**src/rtl/run_length_detector_if.sv**
```systemverilog
// Bus bundle for run_length_detector: sample controls in, detect levels/pulses out.
// HIT_CNT/CNT_CLR exist only when RUN_DET_COUNT_EN is defined.
interface run_length_detector_if #(
    parameter int N_CH  = 4,
    parameter int CNT_W = 4
);
    logic                EN;
    logic [N_CH-1:0]     I;
    logic [CNT_W-1:0]    THRESH;
    logic [N_CH-1:0]     Q;
    logic [N_CH-1:0]     Q_RISE;
`ifdef RUN_DET_COUNT_EN
    logic [N_CH*8-1:0]   HIT_CNT;
    logic                CNT_CLR;

    modport master (output EN, I, THRESH, CNT_CLR, input Q, Q_RISE, HIT_CNT);
    modport slave  (input EN, I, THRESH, CNT_CLR, output Q, Q_RISE, HIT_CNT);
`else
    modport master (output EN, I, THRESH, input Q, Q_RISE);
    modport slave  (input EN, I, THRESH, output Q, Q_RISE);
`endif
endinterface

```
**src/rtl/run_length_detector.sv**
```systemverilog
// Multi-channel run-of-ones detector with shared runtime threshold.
// Optional per-channel hit counters when RUN_DET_COUNT_EN is defined.
//
// state    | meaning
// IDLE     | no run in progress, cnt = 0
// COUNTING | run in progress, cnt below threshold
// DETECTED | run length reached threshold, Q held high until a 0
module run_length_detector #(
    parameter int N_CH     = 4,
    parameter int CNT_W    = 4,
    parameter int GAP_HOLD = 0
) (
    input  logic CLK,
    input  logic RST,
    run_length_detector_if.slave bus
);
    typedef enum logic [1:0] {
        IDLE     = 2'd0,
        COUNTING = 2'd1,
        DETECTED = 2'd2
    } state_t;

    localparam logic [CNT_W-1:0] CNT_MAX = '1;
    localparam logic [CNT_W-1:0] CNT_ONE = CNT_W'(1);

    state_t           state     [N_CH];
    state_t           state_nxt [N_CH];
    logic [CNT_W-1:0] cnt       [N_CH];
    logic [CNT_W-1:0] cnt_nxt   [N_CH];
    logic [CNT_W-1:0] cnt_inc   [N_CH];
    logic [N_CH-1:0]  q_r, q_nxt;
    logic [N_CH-1:0]  rise_r, rise_nxt;
    logic [CNT_W-1:0] thresh_eff;

    // A threshold of 0 behaves like 1 so a single 1 still qualifies.
    assign thresh_eff = (bus.THRESH == '0) ? CNT_ONE : bus.THRESH;

    always_comb begin
        for (int k = 0; k < N_CH; k++) begin
            cnt_inc[k] = (cnt[k] == CNT_MAX) ? cnt[k] : cnt[k] + CNT_ONE;
        end
    end

    always_comb begin
        q_nxt    = '0;
        rise_nxt = '0;
        for (int k = 0; k < N_CH; k++) begin
            state_nxt[k] = state[k];
            cnt_nxt[k]   = cnt[k];
            if (bus.EN) begin
                case (state[k])
                    IDLE: begin
                        if (bus.I[k]) begin
                            cnt_nxt[k]   = CNT_ONE;
                            state_nxt[k] = (thresh_eff == CNT_ONE) ? DETECTED : COUNTING;
                        end
                    end
                    COUNTING: begin
                        if (bus.I[k]) begin
                            cnt_nxt[k] = cnt_inc[k];
                            if (cnt_inc[k] >= thresh_eff) begin
                                state_nxt[k] = DETECTED;
                            end
                        end else if (GAP_HOLD == 0) begin
                            cnt_nxt[k]   = '0;
                            state_nxt[k] = IDLE;
                        end
                    end
                    DETECTED: begin
                        if (bus.I[k]) begin
                            cnt_nxt[k] = cnt_inc[k];
                        end else begin
                            cnt_nxt[k]   = '0;
                            state_nxt[k] = IDLE;
                        end
                    end
                    default: begin
                        cnt_nxt[k]   = '0;
                        state_nxt[k] = IDLE;
                    end
                endcase
            end
            q_nxt[k]    = (state_nxt[k] == DETECTED);
            rise_nxt[k] = bus.EN & q_nxt[k] & ~q_r[k];
        end
    end

    always_ff @(posedge CLK or posedge RST) begin
        if (RST) begin
            for (int k = 0; k < N_CH; k++) begin
                state[k] <= IDLE;
                cnt[k]   <= '0;
            end
            q_r    <= '0;
            rise_r <= '0;
        end else begin
            for (int k = 0; k < N_CH; k++) begin
                state[k] <= state_nxt[k];
                cnt[k]   <= cnt_nxt[k];
            end
            q_r    <= q_nxt;
            rise_r <= rise_nxt;
        end
    end

    assign bus.Q      = q_r;
    assign bus.Q_RISE = rise_r;

`ifdef RUN_DET_COUNT_EN
    logic [7:0] hit [N_CH];

    // Clear is independent of EN and wins over a coincident increment.
    always_ff @(posedge CLK or posedge RST) begin
        if (RST) begin
            for (int k = 0; k < N_CH; k++) hit[k] <= '0;
        end else begin
            for (int k = 0; k < N_CH; k++) begin
                if (bus.CNT_CLR) begin
                    hit[k] <= '0;
                end else if (rise_r[k] && hit[k] != 8'hFF) begin
                    hit[k] <= hit[k] + 8'd1;
                end
            end
        end
    end

    for (genvar g = 0; g < N_CH; g++) begin : g_hit
        assign bus.HIT_CNT[8*g +: 8] = hit[g];
    end
`endif
endmodule

```
**src/flat_wrapper.sv**
```systemverilog
// flat-port wrapper written by rule: the top's interface ports become plain ports
module run_length_detector_flat 
#(
    parameter int N_CH     = 4,
    parameter int CNT_W    = 4,
    parameter int GAP_HOLD = 0
)
  (CLK, RST, bus_EN, bus_I, bus_THRESH, bus_Q, bus_Q_RISE);
  run_length_detector_if #(.N_CH(N_CH), .CNT_W(CNT_W)) bus_i ();
  input  logic CLK;
  input  logic RST;
  input wire logic [$bits(bus_i.EN)-1:0] bus_EN;
  input wire logic [$bits(bus_i.I)-1:0] bus_I;
  input wire logic [$bits(bus_i.THRESH)-1:0] bus_THRESH;
  output wire logic [$bits(bus_i.Q)-1:0] bus_Q;
  output wire logic [$bits(bus_i.Q_RISE)-1:0] bus_Q_RISE;
  assign bus_i.EN = bus_EN;
  assign bus_i.I = bus_I;
  assign bus_i.THRESH = bus_THRESH;
  assign bus_Q = bus_i.Q;
  assign bus_Q_RISE = bus_i.Q_RISE;
  run_length_detector #(.N_CH(N_CH), .CNT_W(CNT_W), .GAP_HOLD(GAP_HOLD)) u_core (.CLK(CLK), .RST(RST), .bus(bus_i));
endmodule
```
**config.mk**
```make
export PLATFORM = asap7
export DESIGN_NAME = run_length_detector_flat
export DESIGN_NICKNAME = d
export VERILOG_FILES = /design/src/rtl/run_length_detector_if.sv /design/src/rtl/run_length_detector.sv /design/src/flat_wrapper.sv
export SDC_FILE = /design/constraint.sdc
export NUM_CORES = 1
export LEC_CHECK = 0
export ABC_AREA = 1
export BUFFER_PORTS_ARGS = -buffer_cell BUFx2_ASAP7_75t_R
export CORE_MARGIN = 1.5
export CORE_UTILIZATION = 57
export CORNER = BC
export CTS_BUF_LIST = BUFx4_ASAP7_75t_R
export DETAILED_ROUTE_END_ITERATION = 8
export MAX_ROUTING_LAYER = M5
export PLACE_DENSITY = 0.78
export SLEW_MARGIN = 5
export SYNTH_ARGS = -nofsm -noshare
export SYNTH_HDL_FRONTEND = slang
export SYNTH_SLANG_ARGS = --single-unit
```
**constraint.sdc**
```tcl
# times in ps, capacitances in fF
create_clock -name CLK -period 240 [get_ports CLK]
set_input_delay 48 -clock CLK [delete_from_list [all_inputs] [get_ports CLK]]
set_output_delay 48 -clock CLK [all_outputs]
set_load 2 [all_outputs]
```
; Word-level counts from Yosys, hierarchy flattened
; Cells that the tools add are included.
[totals]
reg_bits = 32
inputBits = 11
output_inout_bits = 8
word_cells = 106
[classes]
addsub = 4
n_lt_le_gt_ge = 4
eq_ne = 21
mux = 42
n_bitwise = 12
n_reduce_logical = 13
[ops]
columns = op, count
row1 = $mux 4, 13
row2 = $mux 2, 21
row3 = $pmux 4 s2, 4
row4 = $pmux 2 s3, 4
row5 = $add 4x1->4 const B, 4
row6 = $eq 2x2->1 const B, 8
row7 = $eq 4x4->1 const B, 4
row8 = $ge 4x4->1, 4
row9 = $and 1x1->1, 8
row10 = $eq 2x1->1 const B, 4
row11 = $logic_not 2->1, 4
row12 = $ne 2x2->1 const B, 4
row13 = $reduce_and 2->1, 4
row14 = $reduce_or 2->1, 4
row15 = $eq 4x1->1 const B, 1
row16 = $logic_not 4->1, 1
row17 = $not 1->1, 4

; Longest topological paths before layout
; Gate-level depths: netlist of the first run.
[depth]
depth_word = 10
mapped_depth = 9
mapped_depth_nobuf = 9

; Worst setup path before layout of the first run
; No wires, ideal clock.
[synth_timing]
path_type = register -> register
startpoint = register u_core.cnt[2] (netlist bit)
endpoint = register u_core.state[1] (netlist bit)
setup_ps = 15.0
t_arrival_ps = 163.0
required_time_ps = 225.0
path_slack_ps = 62.0
path_stages_with_launch = 10
n_path_buf = 0
period_less_slack_ps = 178.0
cell_sequence = DFFASRHQNx1 > INVx2 > NAND2x1 > AOI21x1 > NAND2x1 > NAND3x1 > OAI21x1 > OAI21x1 > AOI21x1 > INVx1
[synth_lines]
columns = item, line_no
row1 = "start, declared", run_length_detector.sv:28  ; logic [CNT_W-1:0] cnt [N_CH];
row2 = "start signal, assigned by index", run_length_detector.sv:99  ; cnt[k] <= cnt_nxt[k];
row3 = "end signal, assigned by index", run_length_detector.sv:98  ; state[k] <= state_nxt[k];
row4 = "end, declared", run_length_detector.sv:26  ; state_t state [N_CH];

==> metrics.txt, run 1 <==
xor/xnor share of the synthesized area 1.401%; Ys Warns 1; Post-DRT Antenna Nets 0; Simple-Gate Fraction of Synth Area 29.88%; Compound-Gate Fraction of Synth Area 25.93%; Sw Share 44.77%; Final Cell Area 39.31 µm²; Cell Count, Final, Fillers Out 380; worst path arrival time 225 ps; clk slew on worst S/H paths 15 ps; Final Hold Vio Count 0; Leakage Power 0.01896 µW; sequential element share of the synthesized area 35.31%; top cells by count, synth INVx1 (38), DFFASRHQNx1 (32), NOR2x1 (26); average cell area after synthesis 0.1282 µm²; part of the power in registers 36.1%; IO Port Bufs 18; Placed Cells 372; DR WL M3 262 µm; Clock Power Share 20.1%; GRT Total Usage 8.167%; hpwl dp 442.2 µm; M4 routed WL 31 µm; Synth top area share 35.31%; MaxCap Viol Count 0; clock sinks 32; Critical Path RT 268 ps; largest net degree at the start of global routing 33; setup TNS 0 ps; fin crit period 197.2 ps; Synth async-reset ratio 100.0%; FILL cells 331; share of cells above drive strength 1 22.53%; DRC Markers 0; Crit Path Max Fanout 5; Slew @ Worst Pin 78.41 ps; Setup Crit Path Kind flop to flop; DP Area 38.61 µm²; Max Fclk 5071 MHz; M2 Routed Length 227 µm; Syn Std Cell Area 34.35 µm²; Routed Wire Length 543 µm; Initial DRT Pass Iterations 3; GP Congestion 0.6105; n_diodes 0; average wire per standard cell 1.429 µm; Rows 28; Pins Over Slew Limit 0; RSZ-0062 raised after global routing no; top-count cell post-synth INVx1; relative slew slack 75.50%; Starting Density 58.84%; top post-synthesis cells by area DFFASRHQNx1 (35%), OAI21x1 (8.5%), AOI21x1 (6.8%); Root Driver BUFx4; die area 115.8 µm²; CTS Buf Count 5; Final setup viols 0; CP Cell Sequence INVx2, NAND2x1, AOI21x1, NAND2x1, NAND3x1, OAI21x1, OAI21x1, AOI21x1, INVx1; vias per std cell 6.126; Hold-fix buffers, CTS 0; CTS Buffer Depth 2; peak supply drop 0.003499 V; Worst Setup Start Kind flop; Yosys top cell by area DFFASRHQNx1; post-CTS sizing 0; TritonCTS clock tree done; Final Skew 2.111 ps; CP max-delay cell DFFASRHQNx1; area grow syn2layout 14.43%; worst min path class input port to async pin; number of synthesized register bits 32; Vias 2328; Switch Pwr 282.6 µW; status finished clean; combinational power share 43.8%; vias in the first global route 2146; Netlist cell types 24; Core Area 58.38 µm²; H-tree depth 2; CP Capture Type flop; Mapped Cells 268; CP max stage delay 57 ps; Tcrit/Tclk final 82.17%; largest family of logic cells by synthesized area simple AND/OR/NAND/NOR gates; first-pass GRT wire length 941 µm; Die W 10.76 µm; Int Power 348.7 µW; latest clock arrival within the worst-skew pair 41 ps; Post-synth top flop DFFASRHQNx1; Top-Level Pins 19; aggregate global routing overflow 0; Initial DRC Count 62; post-synthesis adder-cell area fraction 0%; nets 334; Post-CTS Setup Bufs 0; Pwr Density 16060 nW/µm²; Die Height 10.76 µm
worst paths after layout:
kind | cells after the start | slack (ps) | startpoint | end
hold reg to reg | 1 | 42 | u_core.bus.Q[2]$_DFF_PP0_ | u_core.bus.Q_RISE[2]$_DFF_PP0_
setup reg to reg | 9 | 43 | u_core.cnt[6]$_DFFE_PP0P_ | u_core.state[3]$_DFF_PP0_
hold / removal | 3 | 31 | RST | u_core.cnt[4]$_DFFE_PP0P_
setup / recovery | 9 | 43 | u_core.cnt[6]$_DFFE_PP0P_ | u_core.state[3]$_DFF_PP0_
min in group CLK | 3 | 36 | bus_I[0] | u_core.cnt[12]$_DFFE_PP0P_
max in group asynchronous | 3 | 193 | RST | u_core.bus.Q_RISE[1]$_DFF_PP0_
state kept, by name, indices dropped and copies added, names as in the netlist:
name / flops
u_core.cnt: 16
u_core.state: 8
u_core.bus.Q_RISE: 4
u_core.bus.Q: 4
power by group through the flow:
stage | combinational [µW] | clock (µW) | sequential (µW)
after global placement | 274 | 0 | 232
final | 277 | 127 | 228
after detailed placement | 277 | 0 | 232
after CTS | 277 | 129 | 228
after global routing | 291 | 136 | 231
after floorplan | 248 | 0 | 228
layer usage:
metal	up-vias	GRT usage (%)	part of all wire (%)
M5	0	2.251	4.1
M3	83	11.91	48
M4	20	1.961	5.7
M1	956	-	-
M2	1269	14.58	42
M7	-	-	0
M6	0	-	0
per-stage QoR:
stage | setup WS, ps | power [µW] | hold slack (ps) | util, %
floorplan | 62.04 | 476.0 | 40.62 | -
global route | 37.22 | 657.1 | 31.34 | 67.33
CTS | 43.89 | 634.2 | 31.46 | 67.33
global placement | 46.78 | 505.4 | 41.45 | 66.13
detailed placement | 44.25 | 508.8 | 41.55 | 66.13
finish | 42.79 | 631.3 | 31.07 | 67.33
cell families (layout without fill, tap and decap cells):
| family | after synthesis | count (layout) |
|---|---|---|
| AOI/OAI and AO/OA | 81 | 81 |
| xor gates and xnor gates | 3 | 3 |
| buffers and inverters | 51 | 76 |
| DFF | 32 | 32 |
| other | 1 | 32 |
| and+or+nand+nor | 100 | 100 |
placed cells by master, fill, tap and decap left out, types with 5 or more instances in the layout:
master	count
AOI21x1	20
BUFx4	5
BUFx2	18
INVx1	38
TIEHIx1	32
AND2x2	18
OAI21x1	25
AND3x1	16
NOR2x2	9
AO21x1	22
NAND3x1	8
NOR2x1	26
DFFASRHQNx1	32
NAND2x1	17
INVx2	10
area by class of cell:
class | count | area [µm²] | share of cell area (%)
multi-input combinational | 184 | 19.65 | 50.00
sequential | 32 | 12.13 | 30.86
inverter | 48 | 2.304 | 5.861
tap | 56 | 1.633 | 4.154
timing repair buffer | 20 | 1.487 | 3.783
tie | 32 | 1.400 | 3.561
clock buffer | 5 | 0.5103 | 1.298
clock inverter | 3 | 0.1895 | 0.4822
worst max-delay path: cells and delay by family, from the launching register on:
family	cells	cell delay, ps
compound gates	4	56
buf+inv	2	29
flops	1	57
simple gates	3	38
(Power assumes the default switching activity.)
==> run 2, diff against run 1 <==
==> constraint.sdc (replaced) <==
# times in ps, capacitances in fF
create_clock -name CLK -period 195 [get_ports CLK]
set_input_delay 39 -clock CLK [delete_from_list [all_inputs] [get_ports CLK]]
set_output_delay 39 -clock CLK [all_outputs]
set_load 2 [all_outputs]
==> run 2 against run 1 <==
Compared with the run above: utilization up 2.6 points; count of clock-buffer cells in the layout unchanged; global-route usage up 0.35 points; die area unchanged; hold slack worse by 11 ps; clock skew up 0.20 ps; first-iteration DRC count up 4.8%; critical path type unchanged.
==> metrics.txt, run 2 (synthesis results as in run 1) <==
GP Congestion 0.5887 (-3.6%); Slew @ Worst Pin 74.69 ps (-3.714 ps); TritonCTS clock tree done; RSZ-0062 raised after global routing no; Starting Density 58.84% (unchanged); Final Skew 2.314 ps (+0.2026 ps); Pins Over Slew Limit 0 (unchanged); Hold-fix buffers, CTS 0 (unchanged); GRT Total Usage 8.515% (+0.35 points); Final setup viols 0 (unchanged); largest net degree at the start of global routing 33 (unchanged); Cell Count, Final, Fillers Out 397 (+4.5%); Sw Share 44.03% (-0.74 points); Pwr Density 19680 nW/µm² (+23%); peak supply drop 0.004847 V (+39%); Max Fclk 5324 MHz (+5.0%); vias per std cell 6.151 (+0.41%); Die Height 10.76 µm (unchanged); status finished clean; Clock Power Share 19.3% (-0.8 points); relative slew slack 76.66% (+1.2 points); worst hold margin 20.36 ps (-10.71 ps); hpwl dp 467.2 µm (+5.7%); CP max-delay cell DFFASRHQNx1; max FFs per register 16 (unchanged); Vias 2442 (+4.9%); CTS Buffer Depth 2 (unchanged); CP max stage delay 57 ps (about the same); Setup Crit Path Kind flop to flop; aggregate global routing overflow 0 (unchanged); Leakage Power 0.02124 µW (+12%); commonest cells after routing, fill and taps aside INVx1 (38), DFFASRHQNx1 (32), TIEHIx1 (32), NOR2x1 (26), OAI21x1 (25); Top Registers u_core.cnt (16), u_core.state (8); n_diodes 0 (unchanged); Placed Cells 382 (+2.7%); Int Power 450.0 µW (+29%); latest clock arrival within the worst-skew pair 41 ps (about the same); CP Cell Sequence AND2x2, AOI21x1, NAND2x1, NAND3x1, OAI21x1, OAI21x1, AOI21x1, INVx1; die area 115.8 µm² (unchanged); share of cells above drive strength 1 26.39% (+3.9 points); vias in the first global route 2288 (+6.6%); Tcrit/Tclk final 96.32% (+14 points); CTS Buf Count 5 (unchanged); Post-CTS Setup Bufs 0 (unchanged); Initial DRT Pass Iterations 3 (unchanged); Switch Pwr 353.9 µW (+25%); Rows 28 (unchanged); most common cell after layout, fill and taps aside INVx1; Final Hold Vio Count 0 (unchanged); first-pass GRT wire length 980 µm (+4.1%); Post-DRT Antenna Nets 0 (unchanged); Root Driver BUFx4; Core Area 58.38 µm² (unchanged); fin crit period 187.8 ps (-9.378 ps); DRC Markers 0 (unchanged); Top reg by flops u_core.cnt; combinational power share 47.0% (+3.2 points); worst path arrival time 215 ps (-10 ps); post-layout util 69.98% (+2.6 points); Die W 10.76 µm (unchanged); setup TNS 0 ps (unchanged); average wire per standard cell 1.463 µm (+2.4%); post-CTS sizing 0 (unchanged); Critical Path RT 222 ps (-45 ps); MaxCap Viol Count 0 (unchanged); CP Capture Type flop; IO Port Bufs 18 (unchanged); Worst Setup Start Kind flop; Routed Wire Length 581 µm (+7.0%); Top-Level Pins 19 (unchanged); clock sinks 32 (unchanged); worst min path class input port to async pin; area grow syn2layout 18.93%; Tot Pwr 803.9 µW (+27%); Initial DRC Count 65 (+4.8%); clk slew on worst S/H paths 16 ps (about the same); H-tree depth 2 (unchanged); nets 351 (+5.1%); part of the power in registers 33.7% (-2.4 points); Crit Path Max Fanout 4 (-1)
[run 2: changes by cell type in the layout (fill, tap and decap cells not counted)]
cell,before,now
BUFx6f,0,1
BUFx3,2,18
[run 2: power by group through the flow]
stage | registers [µW] | clock network, µW | logic (µW)
after global routing | 274 | 166 | 395
after global placement | 282 | 0 | 346
after CTS | 278 | 158 | 350
after detailed placement | 283 | 0 | 349
final | 271 | 155 | 378
after floorplan | 281 | 0 | 305
[run 2: layout make-up]
cell class                      count  area, µm²
Timing Repair Buffer               37      3.033
Clock inverter                      3     0.1895
Sequential cell                    32      12.13
Tie cell                           32      1.400
Clock buffer                        5     0.5103
Inverter                           48      2.304
Fill cell                         337      17.53
Multi-Input combinational cell    184      19.65
Tap cell                           56      1.633
[run 2: final timing paths]
path	slack, ps	end	cells past startpoint	from
max in group asynchronous	155	u_core.bus.Q_RISE[2]$_DFF_PP0_	3	RST
worst min register to register	42	u_core.bus.Q_RISE[1]$_DFF_PP0_	1	u_core.bus.Q[1]$_DFF_PP0_
worst min-delay path	20	u_core.cnt[4]$_DFFE_PP0P_	3	RST
worst max register to register	7	u_core.state[5]$_DFF_PP0_	8	u_core.cnt[8]$_DFFE_PP0P_
worst max-delay path	7	u_core.state[5]$_DFF_PP0_	8	u_core.cnt[8]$_DFFE_PP0P_
min in group CLK	28	u_core.cnt[12]$_DFFE_PP0P_	3	bus_I[0]
[run 2: critical path, delay by kind of cell, from the launching register on]
kind / cells / cell delay (ps)
simple gates: 3 / 49
flops: 1 / 57
buf+inv: 1 / 10
compound gates: 4 / 56
[run 2: routing by layer]
metal	routed length, µm	global-route usage (%)
M4	40	1.711
M6	0	-
M2	218	14.27
M3	301	13.74
M5	21	1.956
M7	0	-
[run 2: stage by stage]
step	instance area (µm²)	setup slack [ps]
after global placement	39.54	9.536
after global routing	40.85	2.707
after detailed placement	39.54	6.743
after CTS	40.24	3.257
final	40.85	7.170
after floorplan	35.71	17.04
==> run 3, diff against run 2 <==
--- a/config.mk
+++ b/config.mk
@@ -7,14 +7,16 @@
 export LEC_CHECK = 0
 export ABC_AREA = 1
 export BUFFER_PORTS_ARGS = -buffer_cell BUFx2_ASAP7_75t_R
-export CORE_MARGIN = 1.5
+export CORE_MARGIN = 2.5
 export CORE_UTILIZATION = 57
 export CORNER = BC
 export CTS_BUF_LIST = BUFx4_ASAP7_75t_R
 export DETAILED_ROUTE_END_ITERATION = 8
 export MAX_ROUTING_LAYER = M5
 export PLACE_DENSITY = 0.78
+export SETUP_SLACK_MARGIN = 40.0
 export SLEW_MARGIN = 5
 export SYNTH_ARGS = -nofsm -noshare
 export SYNTH_HDL_FRONTEND = slang
 export SYNTH_SLANG_ARGS = --single-unit
+export TNS_END_PERCENT = 100
==> run 3 against run 2 <==
Compared with the run above: design area up 3.8%; register-to-register slack is essentially flat; critical path type unchanged; power rose by 4.4%; global-route usage is 2.3 points lower; utilization increased by 2.6 points; largest power group unchanged; largest cell class unchanged.
==> metrics.txt, run 3 (synthesis results as in run 1) <==
status finished clean; FILL cells 317 (-5.9%); Root Driver BUFx4; M2 Routed Length 229 µm (+5.0%); Tcrit/Tclk final 96.13% (-0.19 points); Die W 12.76 µm (+19%); RSZ-0062 raised after global routing yes; Crit path max-delay family flip-flops; H-tree depth 2 (unchanged); clk slew on worst S/H paths 15 ps (about the same); TritonCTS clock tree done; MaxCap Viol Count 0 (unchanged); Pwr Density 19790 nW/µm² (+0.59%); reg-to-reg slack, setup 8 ps (about the same); CP max-delay cell DFFASRHQNx1; max FFs per register 16 (unchanged); average wire per standard cell 1.532 µm (+4.7%); CP Cell Sequence BUFx3, BUFx3, OAI21x1, NOR2x1, NOR2x1, OAI21x1, OAI21x1, AOI21x1, INVx1; area grow syn2layout 23.43%; worst flop-to-flop path startpoint u_core.cnt[13]$_DFFE_PP0P_; CTS Buf Count 5 (unchanged); relative slew slack 73.76% (-2.9 points); Hold-fix buffers, CTS 0 (unchanged); Slew @ Worst Pin 83.96 ps (+9.269 ps); Rows 28 (unchanged); Setup Crit Path Kind flop to flop; Vias 2584 (+5.8%); worst path arrival time 214 ps (about the same); Placed Cells 382 (unchanged); n_diodes 0 (unchanged); hpwl dp 467.3 µm (about the same); Final Hold Vio Count 0 (unchanged); setup TNS 0 ps (unchanged); Starting Density 58.84% (unchanged); fin crit period 187.5 ps (-0.3712 ps); M4 routed WL 78 µm (+95%); clock sinks 32 (unchanged); vias in the first global route 2313 (+1.1%); latest clock arrival within the worst-skew pair 42 ps (about the same); post-layout util 72.63% (+2.6 points); WP buf/inv 3 (+2); Max Fclk 5335 MHz (+0.20%); Top-Level Pins 19 (unchanged); Core Area 58.38 µm² (unchanged); Cell Count, Final, Fillers Out 412 (+3.8%); peak supply drop 0.004663 V (-3.8%); Critical Path RT 222 ps (about the same); share of cells above drive strength 1 30.62% (+4.2 points); GP Congestion 0.6541 (+11%); Initial DRT Pass Iterations 4 (+1); reg2reg end u_core.state[7]$_DFF_PP0_; commonest cells after routing, fill and taps aside INVx1 (38), BUFx3 (34), DFFASRHQNx1 (32), TIEHIx1 (32), NOR2x1 (26); worst min path class input port to async pin; DRC Markers 0 (unchanged); Final setup viols 0 (unchanged); end point of the critical path u_core.state[7]$_DFF_PP0_; die area 162.9 µm² (+41%); Worst Setup Start Kind flop; CP max stage delay 56 ps (about the same); Worst Setup SP u_core.cnt[13]$_DFFE_PP0P_; FF-to-FF path depth 9 (+1); Crit Path Max Fanout 4 (unchanged); GRT Total Usage 6.169% (-2.3 points); Top Registers u_core.cnt (16), u_core.state (8); CP Capture Type flop; Final Skew 3.449 ps (+1.135 ps); aggregate global routing overflow 0 (unchanged); Initial DRC Count 76 (+17%); nets 366 (+4.3%); CP Depth 9 (+1); CTS Buffer Depth 2 (unchanged); Top reg by flops u_core.cnt; vias per std cell 6.272 (+2.0%); Pins Over Slew Limit 0 (unchanged); most common cell after layout, fill and taps aside INVx1; Die Height 12.76 µm (+19%); Leakage Power 0.02316 µW (+9.0%); most common cell type on the critical path OAI21x1; Routed Wire Length 631 µm (+8.6%); IO Port Bufs 18 (unchanged); largest net degree at the start of global routing 33 (unchanged); DR WL M3 300 µm (-0.33%); Post-DRT Antenna Nets 0 (unchanged); first-pass GRT wire length 1.041 mm (+6.2%)
run 3: per-layer routing:
| layer | vias up | part of all wire (%) | track usage, % |
|---|---|---|---|
| M7 | - | 0 | - |
| M4 | 16 | 12 | 1.984 |
| M5 | 0 | 3.5 | 1.479 |
| M2 | 1392 | 36 | 10.87 |
| M3 | 156 | 48 | 8.820 |
| M1 | 1020 | - | - |
| M6 | 0 | 0 | - |
run 3: tightest hold or removal path: cells and delay by family:
family	cells	cell delay, ps
buf+inv	3	45
run 3: final cells by class:
type	count	area (µm²)	area share, %
clock buffer	5	0.5103	1.204
clock inverter	3	0.1750	0.4127
inverter	48	2.304	5.433
multi-input combinational	184	19.96	47.08
sequential	32	12.13	28.61
tap	56	1.633	3.851
tie	32	1.400	3.301
timing repair buffer	52	4.287	10.11
run 3: worst min path at each step:
stage	start	end	cells after the start
6_report	RST	u_core.cnt[13]$_DFFE_PP0P_	3
5_1_grt	RST	u_core.cnt[13]$_DFFE_PP0P_	3
4_1_cts	RST	u_core.cnt[2]$_DFFE_PP0P_	3
3_5_place_dp	u_core.bus.Q[3]$_DFF_PP0_	u_core.bus.Q_RISE[3]$_DFF_PP0_	1
3_3_place_gp	u_core.bus.Q[3]$_DFF_PP0_	u_core.bus.Q_RISE[3]$_DFF_PP0_	1
2_1_floorplan	u_core.bus.Q[1]$_DFF_PP0_	u_core.bus.Q_RISE[1]$_DFF_PP0_	1
run 3: timing repair:
item | CTS | global route
cloned | 0 | 0
endpoints found under the setup margin | 19 | 22
setup buffers | 13 | 9
pin swaps | 13 | 15
resized for setup | 0 | 3
run 3: power breakdown:
| group | internal, µW | switching (µW) | total, µW |
|---|---|---|---|
| registers | 220 | 49.2 | 269 |
| logic | 189 | 225 | 415 |
| clock network | 66.3 | 89.4 | 156 |
| total | 475 | 364 | 839 |
run 3: per-stage QoR:
step	cell area, µm²	setup slack [ps]	power, µW	hold slack [ps]
after floorplan	35.88	18.62	586.3	39.26
after global placement	39.66	8.297	627.4	40.88
after CTS	41.48	10.53	818.6	21.96
after detailed placement	39.66	7.773	630.2	41.02
after global routing	42.40	1.266	873.5	18.38
final	42.40	7.541	839.2	17.06
